### src/rtl/dbg_abs_cmd_if.sv
// Debugger register-access bus between the abstract command engine
// and the CSR / trigger / GPR responders.
`ifndef DATA_WIDTH
`define DATA_WIDTH 32
`endif
`ifndef CMD_REGNO_SIZE
`define CMD_REGNO_SIZE 16
`endif

interface dbg_abs_cmd_if;
   logic                       dbg_reg_access;
   logic                       dbg_wr1_rd0;
   logic [`CMD_REGNO_SIZE-1:0] dbg_regno;
   logic [`DATA_WIDTH-1:0]     dbg_write_data;
   logic [`DATA_WIDTH-1:0]     dbg_read_data;
   logic                       dbg_read_data_valid;
   logic                       dbg_wr;

   modport master (
      output dbg_reg_access, dbg_wr1_rd0, dbg_regno, dbg_write_data,
      input  dbg_read_data, dbg_read_data_valid, dbg_wr
   );

   modport slave (
      input  dbg_reg_access, dbg_wr1_rd0, dbg_regno, dbg_write_data,
      output dbg_read_data, dbg_read_data_valid, dbg_wr
   );
endinterface

### src/rtl/dbg_abs_cmd.sv
// Abstract command engine: validates Access Register commands and runs them
// on the responder bus. Optional data0 autoexec: define DBG_AUTOEXEC_EN.
`ifndef DATA_WIDTH
`define DATA_WIDTH 32
`endif
`ifndef CMD_REGNO_SIZE
`define CMD_REGNO_SIZE 16
`endif

module dbg_abs_cmd #(
   parameter int TIMEOUT = 8
) (
   input  logic                   cpu_clk,
   input  logic                   cpu_rstn,
   input  logic                   cmd_wr,
   input  logic [31:0]            cmd_wdata,
   input  logic                   data0_wr,
   input  logic                   data0_rd,
   input  logic [`DATA_WIDTH-1:0] data0_wdata,
   output logic [`DATA_WIDTH-1:0] data0,
   input  logic                   cmderr_wr,
   input  logic [2:0]             cmderr_w1c,
   output logic                   busy,
   output logic [2:0]             cmderr,
   input  logic                   dbg_mode,
   dbg_abs_cmd_if.master          dbg
);

   localparam logic [0:0] IDLE   = 1'b0;
   localparam logic [0:0] ACCESS = 1'b1;

   logic [0:0]             state;
   logic [`DATA_WIDTH-1:0] data0_q;
   logic [2:0]             err_q;
   logic                   acc_q;
   logic                   wr_q;
   logic [31:0]            cmd_q;
   logic [7:0]             cnt;
   logic [2:0]             new_err;
   logic [31:0]            c;
   logic                   go;
   logic                   bad;
   logic                   done;
   logic                   last;
   logic                   host_hit;
   logic                   ae_go;
   logic                   ae_rd;
   logic                   unused_ok;

`ifdef DBG_AUTOEXEC_EN
   logic auto_q;

   // data0 touched while idle and error-free replays the stored command
   always_ff @(posedge cpu_clk or negedge cpu_rstn) begin
      if (!cpu_rstn) auto_q <= 1'b0;
      else auto_q <= (state == IDLE) && (err_q == 3'd0) &&
                     (data0_rd || data0_wr);
   end

   assign ae_go = auto_q;
   assign ae_rd = data0_rd;
`else
   assign ae_go = 1'b0;
   assign ae_rd = 1'b0;
`endif

   assign go       = cmd_wr | ae_go;
   assign c        = cmd_wr ? cmd_wdata : cmd_q;
   assign bad      = (c[31:24] != 8'd0) || (c[22:20] != 3'd2) || c[18];
   assign done     = wr_q ? dbg.dbg_wr : dbg.dbg_read_data_valid;
   assign last     = (cnt == 8'(TIMEOUT - 1));
   assign host_hit = cmd_wr | data0_wr | ae_rd;
   assign unused_ok = ^{data0_rd, c[23]};

   // error raised this cycle; zero means none
   always_comb begin
      new_err = 3'd0;
      if (state == IDLE) begin
         if (go && err_q == 3'd0) begin
            if (bad) new_err = 3'd2;
            else if (c[17] && !dbg_mode) new_err = 3'd4;
         end
      end else begin
         if (!done && !dbg_mode) new_err = 3'd4;
         else if (!done && last) new_err = 3'd3;
         if (new_err == 3'd0 && host_hit && err_q == 3'd0)
            new_err = 3'd1;
      end
   end

   // command FSM, data0 staging and sticky error register
   always_ff @(posedge cpu_clk or negedge cpu_rstn) begin
      if (!cpu_rstn) begin
         state   <= IDLE;
         data0_q <= '0;
         err_q   <= 3'd0;
         acc_q   <= 1'b0;
         wr_q    <= 1'b0;
         cmd_q   <= 32'd0;
         cnt     <= 8'd0;
      end else begin
         if (new_err != 3'd0) err_q <= new_err;
         else if (cmderr_wr) err_q <= err_q & ~cmderr_w1c;
         case (state)
            IDLE: begin
               if (data0_wr) data0_q <= data0_wdata;
               if (go && err_q == 3'd0 && !bad &&
                   !(c[17] && !dbg_mode)) begin
                  if (c[17]) begin
                     cmd_q <= c;
                     state <= ACCESS;
                     acc_q <= 1'b1;
                     wr_q  <= c[16];
                     cnt   <= 8'd0;
                  end else begin
                     cmd_q <= {c[31:16], c[15:0] + {15'd0, c[19]}};
                  end
               end
            end
            default: begin
               if (done) begin
                  if (!wr_q) data0_q <= dbg.dbg_read_data;
                  if (cmd_q[19]) cmd_q[15:0] <= cmd_q[15:0] + 16'd1;
                  state <= IDLE;
                  acc_q <= 1'b0;
               end else if (!dbg_mode || last) begin
                  state <= IDLE;
                  acc_q <= 1'b0;
               end else begin
                  cnt <= cnt + 8'd1;
               end
            end
         endcase
      end
   end

   assign data0              = data0_q;
   assign busy               = (state == ACCESS);
   assign cmderr             = err_q;
   assign dbg.dbg_reg_access = acc_q;
   assign dbg.dbg_wr1_rd0    = wr_q;
   assign dbg.dbg_regno      = cmd_q[`CMD_REGNO_SIZE-1:0];
   assign dbg.dbg_write_data = data0_q;

endmodule

### src/flat_wrapper.sv
// flat-port wrapper written by rule: the top's interface ports become plain ports
module dbg_abs_cmd_flat 
#(
   parameter int TIMEOUT = 8
)
  (cpu_clk, cpu_rstn, cmd_wr, cmd_wdata, data0_wr, data0_rd, data0_wdata, data0, cmderr_wr, cmderr_w1c, busy, cmderr, dbg_mode, dbg_dbg_reg_access, dbg_dbg_wr1_rd0, dbg_dbg_regno, dbg_dbg_write_data, dbg_dbg_read_data, dbg_dbg_read_data_valid, dbg_dbg_wr);
  dbg_abs_cmd_if dbg_i ();
  input  logic cpu_clk;
  input  logic cpu_rstn;
  input  logic cmd_wr;
  input  logic [31:0] cmd_wdata;
  input  logic data0_wr;
  input  logic data0_rd;
  input  logic [`DATA_WIDTH-1:0] data0_wdata;
  output logic [`DATA_WIDTH-1:0] data0;
  input  logic cmderr_wr;
  input  logic [2:0] cmderr_w1c;
  output logic busy;
  output logic [2:0] cmderr;
  input  logic dbg_mode;
  output wire logic [$bits(dbg_i.dbg_reg_access)-1:0] dbg_dbg_reg_access;
  output wire logic [$bits(dbg_i.dbg_wr1_rd0)-1:0] dbg_dbg_wr1_rd0;
  output wire logic [$bits(dbg_i.dbg_regno)-1:0] dbg_dbg_regno;
  output wire logic [$bits(dbg_i.dbg_write_data)-1:0] dbg_dbg_write_data;
  input wire logic [$bits(dbg_i.dbg_read_data)-1:0] dbg_dbg_read_data;
  input wire logic [$bits(dbg_i.dbg_read_data_valid)-1:0] dbg_dbg_read_data_valid;
  input wire logic [$bits(dbg_i.dbg_wr)-1:0] dbg_dbg_wr;
  assign dbg_dbg_reg_access = dbg_i.dbg_reg_access;
  assign dbg_dbg_wr1_rd0 = dbg_i.dbg_wr1_rd0;
  assign dbg_dbg_regno = dbg_i.dbg_regno;
  assign dbg_dbg_write_data = dbg_i.dbg_write_data;
  assign dbg_i.dbg_read_data = dbg_dbg_read_data;
  assign dbg_i.dbg_read_data_valid = dbg_dbg_read_data_valid;
  assign dbg_i.dbg_wr = dbg_dbg_wr;
  dbg_abs_cmd #(.TIMEOUT(TIMEOUT)) u_core (.cpu_clk(cpu_clk), .cpu_rstn(cpu_rstn), .cmd_wr(cmd_wr), .cmd_wdata(cmd_wdata), .data0_wr(data0_wr), .data0_rd(data0_rd), .data0_wdata(data0_wdata), .data0(data0), .cmderr_wr(cmderr_wr), .cmderr_w1c(cmderr_w1c), .busy(busy), .cmderr(cmderr), .dbg_mode(dbg_mode), .dbg(dbg_i));
endmodule
### config.mk
export PLATFORM = ihp-sg13g2
export DESIGN_NAME = dbg_abs_cmd_flat
export DESIGN_NICKNAME = d
export VERILOG_FILES = /design/src/rtl/dbg_abs_cmd_if.sv /design/src/rtl/dbg_abs_cmd.sv /design/src/flat_wrapper.sv
export SDC_FILE = /design/constraint.sdc
export NUM_CORES = 1
export LEC_CHECK = 0
export ABC_AREA = 1
export BUFFER_PORTS_ARGS = -buffer_cell sg13g2_buf_2
export CAP_MARGIN = 20
export CORE_MARGIN = 20
export CORE_UTILIZATION = 30
export CTS_CLUSTER_SIZE = 8
export DETAILED_ROUTE_END_ITERATION = 6
export PLACE_DENSITY_LB_ADDON = 0.3
export RECOVER_POWER = 25
export SKIP_CTS_REPAIR_TIMING = 1
export SLEW_MARGIN = 25
export SYNTH_ARGS = -nofsm -noshare
export SYNTH_HDL_FRONTEND = slang
export SYNTH_SLANG_ARGS = --single-unit
### constraint.sdc
create_clock -name cpu_clk -period 1.9 [get_ports cpu_clk]
set_input_delay 0.19 -clock cpu_clk [delete_from_list [all_inputs] [get_ports cpu_clk]]
set_output_delay 0.19 -clock cpu_clk [all_outputs]
set_load 0.05 [all_outputs]
## Word-level counts from Yosys, hierarchy flattened

Cells that the tools add are included.

- $add $sub $neg: 3
- Equal/unequal tests: 8
- Mux-type cells: 36
- Bitwise operators: 4
- Reduce and logical (&&, ||, !) cells: 29

Operator list:

| kind | count |
|---|---|
| $mux W32 | 5 |
| $mux W16 | 4 |
| $mux W8 | 5 |
| $mux W3 | 9 |
| $mux W18 | 1 |
| $add A16 B1 Y16 | 1 |
| $add A16 B1 Y16 const B | 1 |
| $reduce_and A3 Y1 | 4 |
| $mux W1 | 11 |
| $ne A2 B2 Y1 const B | 5 |
| $add A8 B1 Y8 const B | 1 |
| $eq A8 B3 Y1 const B | 1 |
| $logic_and A1 B1 Y1 | 8 |
| $reduce_bool A2 Y1 | 4 |
| $reduce_bool A8 Y1 | 1 |
| $logic_not A3 Y1 | 2 |
| $logic_not A1 Y1 | 4 |
| $reduce_and A4 Y1 | 1 |
| $and A3 B3 Y3 | 1 |
| $logic_or A1 B1 Y1 | 3 |
| $ne A3 B2 Y1 const B | 1 |
| $ne A3 B3 Y1 const B | 1 |
| $not A3 Y3 | 1 |
| $reduce_bool A3 Y1 | 1 |
| 4 further kinds | 4 |

- Flip-flop bits (word level): 78
- Input port bits: 108
- Output and inout bits: 86
- Logic and storage cells: 88

## Logic depth before layout (Yosys ltp)

Gate-level depths: netlist of the first run.

- Depth in word-level cells: 13
- Gate-level depth with buffers: 16
- Gate-level depth less buffers: 14

## Worst setup path before layout of the first run

Ideal clock, no wire load.

- Kind: input to register
- Start point: input cmd_wr
- End point: register u_core.cmd_q[6]
- Arrival time: 1.474 ns
- Data required time: 1.774 ns
- Slack: 0.300 ns
- Cell stages on the path: 15
- Cell sequence: buf_16 -> buf_8 -> nand2_1 -> nand4_1 -> nor3_1 -> nand4_1 -> nor2_1 -> nand3_1 -> buf_1 -> nand2b_1 -> buf_2 -> inv_1 -> buf_2 -> a221oi_1 -> a21oi_1

- Word-level cells in the longest chain between the ends: 9
- Elaborated cells between the ends (all ways): 17
- Classes of those cells: 1 x add/sub; 1 x eq/ne; 4 x mux; 11 x reduce/logical

Ends and longest elaborated chain:

| what | RTL line | RTL |
|---|---|---|
| from (decl) | flat_wrapper.sv:10 | `input logic cmd_wr;` |
| parallel branches: the longest is 9 deep, another holds $add A16 B1 Y16 | -- |  |
| to (signal assigned) | dbg_abs_cmd.sv:116 | `cmd_q <= {c[31:16], c[15:0] + {15'd0, c[19]}};` |
| to (decl) | dbg_abs_cmd.sv:37 | `logic [31:0] cmd_q;` |

Parallel ways; which one is timed is not known. The select of a mux whose other input is x is not followed.
A chain may end at the register's enable or synchronous reset.

## Worst setup path in the final report of the first run

- Start point: register u_core.cmd_q[2]
- End point: register u_core.cmd_q[15]

- Word-level cells in the longest chain between the ends: 5
- Elaborated cells between the ends (all ways): 8
- Classes of those cells: 2 x add/sub; 6 x mux

Ends and longest elaborated chain:

| what | RTL line | RTL |
|---|---|---|
| $mux W32 | dbg_abs_cmd.sv:68 | `assign c = cmd_wr ? cmd_wdata : cmd_q;` |
| $add A16 B1 Y16 | dbg_abs_cmd.sv:116 |  |
| $mux W18 | dbg_abs_cmd.sv:109 | `if (c[17]) begin` |
| $mux W16 | dbg_abs_cmd.sv:107 | `if (go && err_q == 3'd0 && !bad &&` |
| $mux W16 (*) | dbg_abs_cmd.sv:104 | `case (state)` |

Every way passes the cells marked *; elsewhere a longest branch is shown, timed or not. The select of a mux whose other input is x is not followed.

==> results of run 1 <==
==> worst max-delay path, delay by kind of cell (launching register included) <==
kind,cells,cell delay [ns]
buf+inv,1,0.10
compound gates,1,0.07
flops,1,0.18
simple gates,10,1.17
==> Yosys cell counts <==
cell type   n  area, um^2
buf_8       2       47.17
a221oi_1    1       14.52
buf_1      72       522.5
nor3_2      5       81.65
nand2_1    78       566.1
dfrbpq_1   77        3772
inv_4       1       10.89
nand4_1     8       87.09
buf_16      2       90.72
nor2_1     77       558.8
xnor2_1     4       58.06
nand2_2     3       32.66
nand3_1    27       244.9
o21ai_1    66       598.8
inv_1      73       397.4
nor4_1      1       10.89
nor2b_1     3       27.22
and3_1      3       38.10
a22oi_1    10       108.5
nor3_1     12       108.9
nand2b_1   40       362.9
and2_1      1       9.072
a21oi_1    63       571.5
buf_2       4       36.29
a21o_1      4       50.80
==> logic make-up (layout without fill, tap and decap cells) <==
family / count (synthesis) / count (layout) / synth area share
compound gates: 144 / 144 / 0.1599
xor+xnor: 4 / 4 / 0.006906
buf+inv: 154 / 363 / 0.1314
flops: 77 / 77 / 0.4487
simple gates: 258 / 258 / 0.2531
==> metrics by stage <==
stage / hold slack (ns) / power [W]
floorplan: 0.2545 / 0.002606
global placement: 0.2657 / 0.002819
detailed placement: 0.2664 / 0.002823
CTS: 0.09248 / 0.004641
global route: 0.09847 / 0.004747
finish: 0.1125 / 0.004600
==> power breakdown <==
part	total, W	switching (W)	internal [W]
logic	0.000591	0.000396	0.000195
registers	0.00221	0.0000385	0.00217
clock network	0.00180	0.000532	0.00126
total	0.00460	0.000966	0.00363
==> worst paths after layout <==
kind,start,endpoint,slack [ns]
worst max-delay path,u_core.cmd_q[2],u_core.cmd_q[15],0.25
worst min-delay path,cmderr_w1c[1],u_core.cmderr[1],0.11
worst max register to register,u_core.cmd_q[2],u_core.cmd_q[15],0.25
worst min register to register,u_core.cmd_q[27],u_core.cmd_q[27],0.27
max in group asynchronous,cpu_rstn,u_core.data0[4],1.09
min in group asynchronous,cpu_rstn,u_core.cmd_q[12],0.29
==> layout make-up <==
class | instances | area (um^2) | area share
flip-flops and latches | 77 | 3772 | 0.3490
multi-input cells | 406 | 3531 | 0.3267
repair buffers | 269 | 2332 | 0.2157
clock buffers | 17 | 749.3 | 0.06933
inverters | 74 | 408.2 | 0.03777
clock inverters | 3 | 16.33 | 0.001511
==> routing by layer <==
| layer | vias up | GRT usage |
|---|---|---|
| Metal1 | 2483 | - |
| Metal2 | 2041 | 0.1349 |
| Metal3 | 34 | 0.1191 |
| Metal4 | 0 | 0 |
| Metal5 | - | 0 |
==> sequential cells by signal, summed over array words and instances (netlist names) <==
signal	count
u_core.cmd_q	31
u_core.busy	1
u_core.dbg.dbg_reg_access	1
u_core.cnt	8
u_core.dbg.dbg_wr1_rd0	1
u_core.cmderr	3
u_core.data0	32
==> impl_metrics.csv, run 1 <==
group,metric,value,unit
run_status,status,"finished with violations",
run_status,violations,"fanout limit",
routing,drt_iter0_drc,130,
synthesis,ys_warn_count,1,
grt,grt_first_pass_wirelength,30.59,mm
timing,fin_skew,0.005526,ns
routing,vias_per_cell,5.388,
placement,dp_cells,826,
floorplanning,io_pins,194,
finish,area_growth,28.55,%
worst_setup_path,worstPathArrival,1.82,ns
routing,metal4_length,119,um
finish,final_nets,953,
grt,grt_start_max_net_pins,17,
synthesis,syn_area,8408,um^2
timing,relSlewSlack,0.8940,
routing,ant_nets,0,
synthesis,post_synth.cell_area_avg,13.20,um^2
finish,fillCellCount,1762,
routing,num_vias,4558,
routing,drc,0,
timing,rsz0062_at_grt,"false",
cts,cts_sinks,77,
floorplanning,start_util,0.3097,
cts,cts-root-buf,"buf_8",
finish,num_antenna_cells,0,
floorplanning,well_tap_count,0,
routing,first_pass_iters,4,
worst_setup_path,rr_worst_depth,12,
grt,grt_pass1_vias,4729,
synthesis,synthDistinctLibCells,25,
worst_setup_path,critPathMostFrequentCell,"nor3_2",
worst_setup_path,path_class,"reg2reg",
timing,fmaxAchievable,0.6076,GHz
worst_setup_path,path_cells,"inv_1 -> nor3_2 -> nand4_1 -> nor3_2 -> nand3_1 -> nor3_2 -> nand3_1 -> nand2_1 -> nand2_1 -> nor2_1 -> nor2_1 -> a21oi_1",
timing,hold_viol_final,0,
timing,setup_slack,0.2541,ns
timing,finalSetupViolations,0,
synthesis,synthCells,637,
grt,grt-ovfl-total,0,
floorplanning,row_count,43,
timing,tns,0,ns
finish,drive_gt1_frac,0.2648,
cts,clockBufferDepth,2,
routing,drt-total-wl,20.72,mm
grt,antenna_found_initial,0,
routing,highest_layer,"Metal4",
synthesis,ys_seq_area_frac,0.4487,
floorplanning,die_area,43020,um^2
cts,clock_latency,0.29,ns
worst_setup_path,cp_slowest_stage_delay,0.18,ns
routing,wl_metal2,9.709,mm
worst_setup_path,crit_path_end_kind,"register",
timing,fin_crit_sh,0.8663,
timing,period_minus_slack,1.646,ns
pwr,irDropWorstVdd,5582,uV
placement,portBuffers,191,
floorplanning,core_area,27150,um^2
min_path,hold_depth,4,
cts,clkTransAtPathRegs,0.03,ns
worst_setup_path,cp.required,2.07,ns
cts,htreeDepth,4,
finish,final_common_cell,"buf_2",
timing,drv_fanout,1,
worst_setup_path,crit_path_start_kind,"register",
timing,max_slew.worst_pin.slew,0.2658,ns
synthesis,syn_nets,745,
finish,finalInstanceArea,10810,um^2
timing,report.final.slew_viol_count,0,
run,max_cap_viol_count,0,
worst_setup_path,slowest_stage,"dfrbpq_1",
worst_setup_path,cp_max_fo,5,
placement,pre_cts_slack,0.006374,ns
pwr,leakagePower,1083,nW
routing,routedWlPerCell,24.49,um
grt,grt_use_total,0.06326,
floorplanning,fp.dieH,207.4,um
placement,place_congestion,0.5192,
finish,fin_cells,846,
finish,final_cell_mix,"buf_2 (196), nand2_1 (78), nor2_1 (77), dfrbpq_1 (77), inv_1 (76)",
finish,fin_util,0.3981,
routing,wl_metal3,10.89,mm
placement,post_dp_cell_area,10040,um^2
min_path,worstHoldPathType,"in2reg",
cts,cts_made_buffers,17,
synthesis,synth_seq_cells,77,
pwr,powerDensity,425.6,nW/um^2
placement,hpwl,17.21,mm
cts,cts_tree,"built",
floorplanning,die_w,207.4,um
(Power assumes the default switching activity.)
==> run 2, diff against run 1 <==
--- a/config.mk
+++ b/config.mk
@@ -8,7 +8,6 @@
 export ABC_AREA = 1
 export BUFFER_PORTS_ARGS = -buffer_cell sg13g2_buf_2
 export CAP_MARGIN = 20
-export CORE_MARGIN = 20
 export CORE_UTILIZATION = 30
 export CTS_CLUSTER_SIZE = 8
 export DETAILED_ROUTE_END_ITERATION = 6
==> run 2 against run 1 <==
  * The run still ends with fanout limit unresolved
  * Hold slack better by 0.00081 ns
  * Maximum frequency increased by 2.8%
  * Die area decreased by 4.8%
  * Largest cell class unchanged
  * Largest power group unchanged
==> impl_metrics.csv, run 2 (same netlist as run 1, synthesis figures left out) <==
group,metric,value,unit
timing,hold_viol_final,0,
run_status,status,"finished with violations",
routing,first_pass_iters,4,
cts,cts_sinks,77,
grt,antenna_found_initial,0,
grt,busiest_layer,"Metal2",
cts,clockBufferDepth,2,
timing,drv_fanout,1,
floorplanning,row_count,43,
floorplanning,io_pins,194,
pwr,power_frac_comb,0.128,
timing,max_slew.worst_pin.slew,0.3541,ns
cts,cts-root-buf,"buf_8",
timing,fin_crit_sh,0.8426,
timing,fin_skew,0.01285,ns
placement,hpwl,16.39,mm
routing,vias_per_cell,5.215,
finish,final_cell_mix,"buf_2 (198), nand2_1 (78), nor2_1 (77), dfrbpq_1 (77), inv_1 (76)",
timing,finalSetupViolations,0,
worst_setup_path,crit_path_end_kind,"register",
grt,metal3_usage,0.1199,
worst_setup_path,cp_max_fo,4,
worst_setup_path,path_class,"reg2reg",
routing,num_vias,4396,
timing,period_minus_slack,1.601,ns
floorplanning,die_area,40970,um^2
floorplanning,fp.dieH,202.4,um
finish,final_common_cell,"buf_2",
pwr,irDropWorstVdd,5318,uV
grt,grt_first_pass_wirelength,29.66,mm
grt,grt_pass1_vias,4585,
floorplanning,die_w,202.4,um
run,max_cap_viol_count,0,
timing,report.final.slew_viol_count,0,
min_path,worstHoldPathType,"in2reg",
cts,clock_latency,0.30,ns
pwr,internal_power,0.003636,W
pwr,p_sw,0.0009652,W
pwr,p_seq_frac,0.481,
cts,cts_made_buffers,17,
grt,grt_start_max_net_pins,17,
timing,rsz0062_at_grt,"false",
worst_setup_path,worstPathArrival,1.77,ns
finish,fillCellCount,1773,
routing,drt_iter0_drc,166,
routing,drt-total-wl,19.57,mm
grt,metal2_usage,0.1359,
floorplanning,well_tap_count,0,
timing,relSlewSlack,0.8588,
pwr,pwr-share-clk,0.391,
pwr,powerDensity,425.9,nW/um^2
routing,routedWlPerCell,23.21,um
finish,final_nets,950,
placement,place_congestion,0.6041,
cts,cts_tree,"built",
finish,largest_reg_flops,32,
finish,drive_gt1_frac,0.2693,
routing,drc,0,
timing,fmaxAchievable,0.6246,GHz
worst_setup_path,crit_path_start_kind,"register",
finish,area_growth,28.53,%
timing,hold_slack,0.1133,ns
cts,htreeDepth,4,
pwr,sw_frac_of_total,0.2097,
grt,grt-ovfl-total,0,
finish,num_antenna_cells,0,
floorplanning,start_util,0.3097,
cts,clkTransAtPathRegs,0.03,ns
pwr,leakagePower,1080,nW
run_status,violations,"fanout limit",
floorplanning,core_area,27150,um^2
worst_setup_path,cp.required,2.07,ns
grt,grt_use_total,0.06377,
routing,ant_nets,0,
grt,grt.metal4_usage,0,
timing,tns,0,ns
placement,portBuffers,191,
==> run 2: cell count changes in the layout (fill, tap and decap cells not counted), sizes merged <==
cell,delta
buf,-3
==> run 2: worst paths after layout <==
kind                                  startpoint                to  slack (ns)  cells after the start
min in group asynchronous               cpu_rstn     u_core.cnt[2]        0.37                      2
max in group asynchronous               cpu_rstn  u_core.cmd_q[30]        1.15                      3
setup reg to reg                 u_core.cmd_q[0]  u_core.cmd_q[15]        0.30                     12
hold reg to reg                 u_core.cmd_q[25]  u_core.cmd_q[25]        0.28                      2
hold / removal             dbg_dbg_read_data[23]  u_core.data0[23]        0.11                      3
setup / recovery                 u_core.cmd_q[0]  u_core.cmd_q[15]        0.30                     12
==> run 2: final cells by class <==
type                            instances  area [um^2]  share of cell area
Inverter                               74        408.2             0.03778
Sequential cell                        77         3772              0.3491
Timing Repair Buffer                  266         2330              0.2156
Clock buffer                           17        749.3             0.06934
Clock inverter                          3        16.33            0.001511
Multi-Input combinational cell        406         3531              0.3267
==> run 2: metrics by stage <==
stage,total power (W),area (um^2),setup WS [ns],util,cells
after CTS,0.004647,10810,0.2771,0.3981,843
after global routing,0.004754,10810,0.05741,0.3980,843
final,0.004602,10810,0.2990,0.3980,843
after global placement,0.002819,10040,0.04329,0.3699,823
after detailed placement,0.002821,10040,0.04578,0.3699,823
after floorplan,0.002606,8408,0.3003,-,637
==> run 2: routing by layer <==
| layer | vias to the layer above | routed length (um) |
|---|---|---|
| Metal1 | 2494 | - |
| Metal2 | 1883 | 9410 |
| Metal3 | 19 | 10110 |
| Metal4 | 0 | 45 |
| Metal5 | - | 0 |
==> run 2: critical path: stages, from the launching register on <==
cell,delay [ns]
dfrbpq_1,0.22
nand2_2,0.09
nor3_2,0.13
nand4_1,0.16
nor3_2,0.16
nand3_1,0.15
nor3_2,0.15
nand3_1,0.15
nand2_1,0.06
nand2_1,0.05
nor2_1,0.06
nor2_1,0.04
a21oi_1,0.07
==> run 2: power groups by stage <==
| stage | Combinational (W) | Sequential (W) | Clock, W |
|---|---|---|---|
| final | 0.000590 | 0.00221 | 0.00180 |
| after global placement | 0.000590 | 0.00223 | 0 |
| after CTS | 0.000594 | 0.00221 | 0.00184 |
| after floorplan | 0.000274 | 0.00233 | 0 |
| after global routing | 0.000631 | 0.00222 | 0.00190 |
| after detailed placement | 0.000591 | 0.00223 | 0 |
==> run 3, diff against run 2 <==
==> constraint.sdc (replaced) <==
create_clock -name cpu_clk -period 1.5 [get_ports cpu_clk]
set_input_delay 0.15 -clock cpu_clk [delete_from_list [all_inputs] [get_ports cpu_clk]]
set_output_delay 0.15 -clock cpu_clk [all_outputs]
set_load 0.05 [all_outputs]
==> run 3 against run 2 <==
  * The flow finishes with violations (fanout limit, setup timing)
  * Sequential share of layout area is 2.1 points lower
  * Final cell count increased by 7.0%
  * Global-route usage is 0.36 points higher
  * Non-clock buffer count grew 59
  * Total power is 27% higher
  * Register-to-register slack worse by 0.34 ns
  * Via count rose by 4.8%
  * Maximum frequency grew 4.2%
  * Die area did not move
  * Hold slack lost 0.039 ns
  * Critical path type unchanged
  * Critical endpoint unchanged
  * Largest cell class unchanged
  * Highest routed layer is now Metal5
==> impl_metrics.csv, run 3 (same netlist as run 1, synthesis figures left out) <==
group,metric,value,unit
floorplanning,die_w,202.4,um
min_path,worstHoldPathType,"in2reg",
placement,hpwl,17.24,mm
timing,relSlewSlack,0.9023,
pwr,leakagePower,1045,nW
routing,first_pass_iters,4,
routing,drt_iter0_drc,150,
finish,num_antenna_cells,0,
cts,cts-root-buf,"buf_8",
floorplanning,die_area,40970,um^2
placement,portBuffers,191,
grt,grt_use_total,0.06735,
timing,fin_skew,0.004171,ns
timing,hold_viol_final,0,
timing,period_minus_slack,1.537,ns
run_status,status,"finished with violations",
worst_setup_path,path_class,"reg2reg",
placement,place_congestion,0.5992,
grt,grt-ovfl-total,0,
floorplanning,start_util,0.3097,
floorplanning,core_area,27150,um^2
run,max_cap_viol_count,0,
timing,tns,-0.04372,ns
finish,final_nets,1009,
grt,grt_pass1_vias,4876,
finish,largest_reg_flops,32,
pwr,powerDensity,508.1,nW/um^2
finish,fin_util,0.4248,
routing,metal4_length,173,um
timing,hold_slack,0.07406,ns
pwr,irDropWorstVdd,8634,uV
timing,fin_crit_sh,1.024,
routing,routedWlPerCell,23.00,um
timing,report.final.slew_viol_count,0,
floorplanning,well_tap_count,0,
worst_setup_path,worstPathArrival,1.70,ns
grt,grt_first_pass_wirelength,31.57,mm
routing,vias_per_cell,5.106,
min_path,hold_depth,4,
cts,htreeDepth,4,
cts,cts_tree,"built",
finish,final_common_cell,"buf_2",
floorplanning,row_count,43,
timing,drv_fanout,1,
run_status,violations,"fanout limit, setup timing",
cts,clock_latency,0.29,ns
worst_setup_path,crit_path_start_kind,"register",
timing,max_slew.worst_pin.slew,0.2450,ns
routing,num_vias,4606,
routing,wl_metal3,10.57,mm
cts,clockBufferDepth,2,
floorplanning,io_pins,194,
pwr,p_total,0.005860,W
grt,antenna_found_initial,0,
worst_setup_path,cp.required,1.67,ns
worst_setup_path,cp_max_fo,4,
timing,finalSetupViolations,3,
timing,rsz0062_at_grt,"true",
routing,ant_nets,0,
cts,cts_made_buffers,17,
routing,drc,0,
cts,cts_sinks,77,
placement,pre_cts_slack,-0.1778,ns
floorplanning,fp.dieH,202.4,um
routing,drt-total-wl,20.75,mm
timing,fmaxAchievable,0.6508,GHz
finish,final_cell_mix,"buf_2 (207), buf_1 (104), dfrbpq_1 (73)",
worst_setup_path,rr_worst_depth,12,
grt,grt_start_max_net_pins,17,
finish,drive_gt1_frac,0.3137,
routing,wl_metal2,9.992,mm
finish,area_growth,37.18,%
worst_setup_path,crit_path_end_kind,"register",
timing,setup_slack,-0.03661,ns
cts,clkTransAtPathRegs,0.03,ns
[run 3: cell types whose count changed in the layout (fill, tap and decap cells not counted), sizes merged]
cell and change:
buf +59
[run 3: metrics by stage]
| step | instance area (um^2) | instances |
|---|---|---|
| 2_1_floorplan | 8457 | 637 |
| 3_3_place_gp | 10450 | 872 |
| 3_5_place_dp | 10450 | 872 |
| 4_1_cts | 11220 | 892 |
| 5_1_grt | 11530 | 902 |
| 6_report | 11530 | 902 |
[run 3: worst paths after layout]
kind	slack [ns]	end	startpoint
max in group asynchronous	0.83	u_core.data0[4]	cpu_rstn
min in group asynchronous	0.10	u_core.cmderr[0]	cpu_rstn
max reg2reg	-0.04	u_core.cmd_q[15]	u_core.cmd_q[19]
min	0.07	u_core.cmderr[2]	cmderr_w1c[2]
min reg2reg	0.27	u_core.cmd_q[29]	u_core.cmd_q[29]
max	-0.04	u_core.cmd_q[15]	u_core.cmd_q[19]
[run 3: layout make-up]
cell class	count	area (um^2)
clock buffer	17	749.3
clock inverter	3	16.33
fill	1753	15620
inverter	74	431.8
multi-input combinational	406	3640
sequential	77	3779
timing repair buffer	325	2918
[run 3: power breakdown]
group,switching [W],internal (W)
registers,0.0000485,0.00276
clock network,0.000677,0.00160
logic,0.000509,0.000269
[run 3: metal layers]
metal   global-route usage  vias to the layer above  part of all wire
Metal3              0.1266                       19              0.51
Metal1                   -                     2605                 -
Metal2              0.1436                     1980              0.48
Metal5                   0                        -           0.00019
Metal4                   0                        2            0.0083
[run 3: critical path, stage by stage, from the launching register on]
cell,delay [ns]
dfrbpq_2,0.19
inv_2,0.03
nand2_2,0.03
nand2_2,0.05
nor2_2,0.08
nand4_1,0.19
nor3_2,0.16
nand4_1,0.20
nor3_2,0.17
nand3_1,0.13
nand2_1,0.05
nand3_1,0.07
a21oi_1,0.07
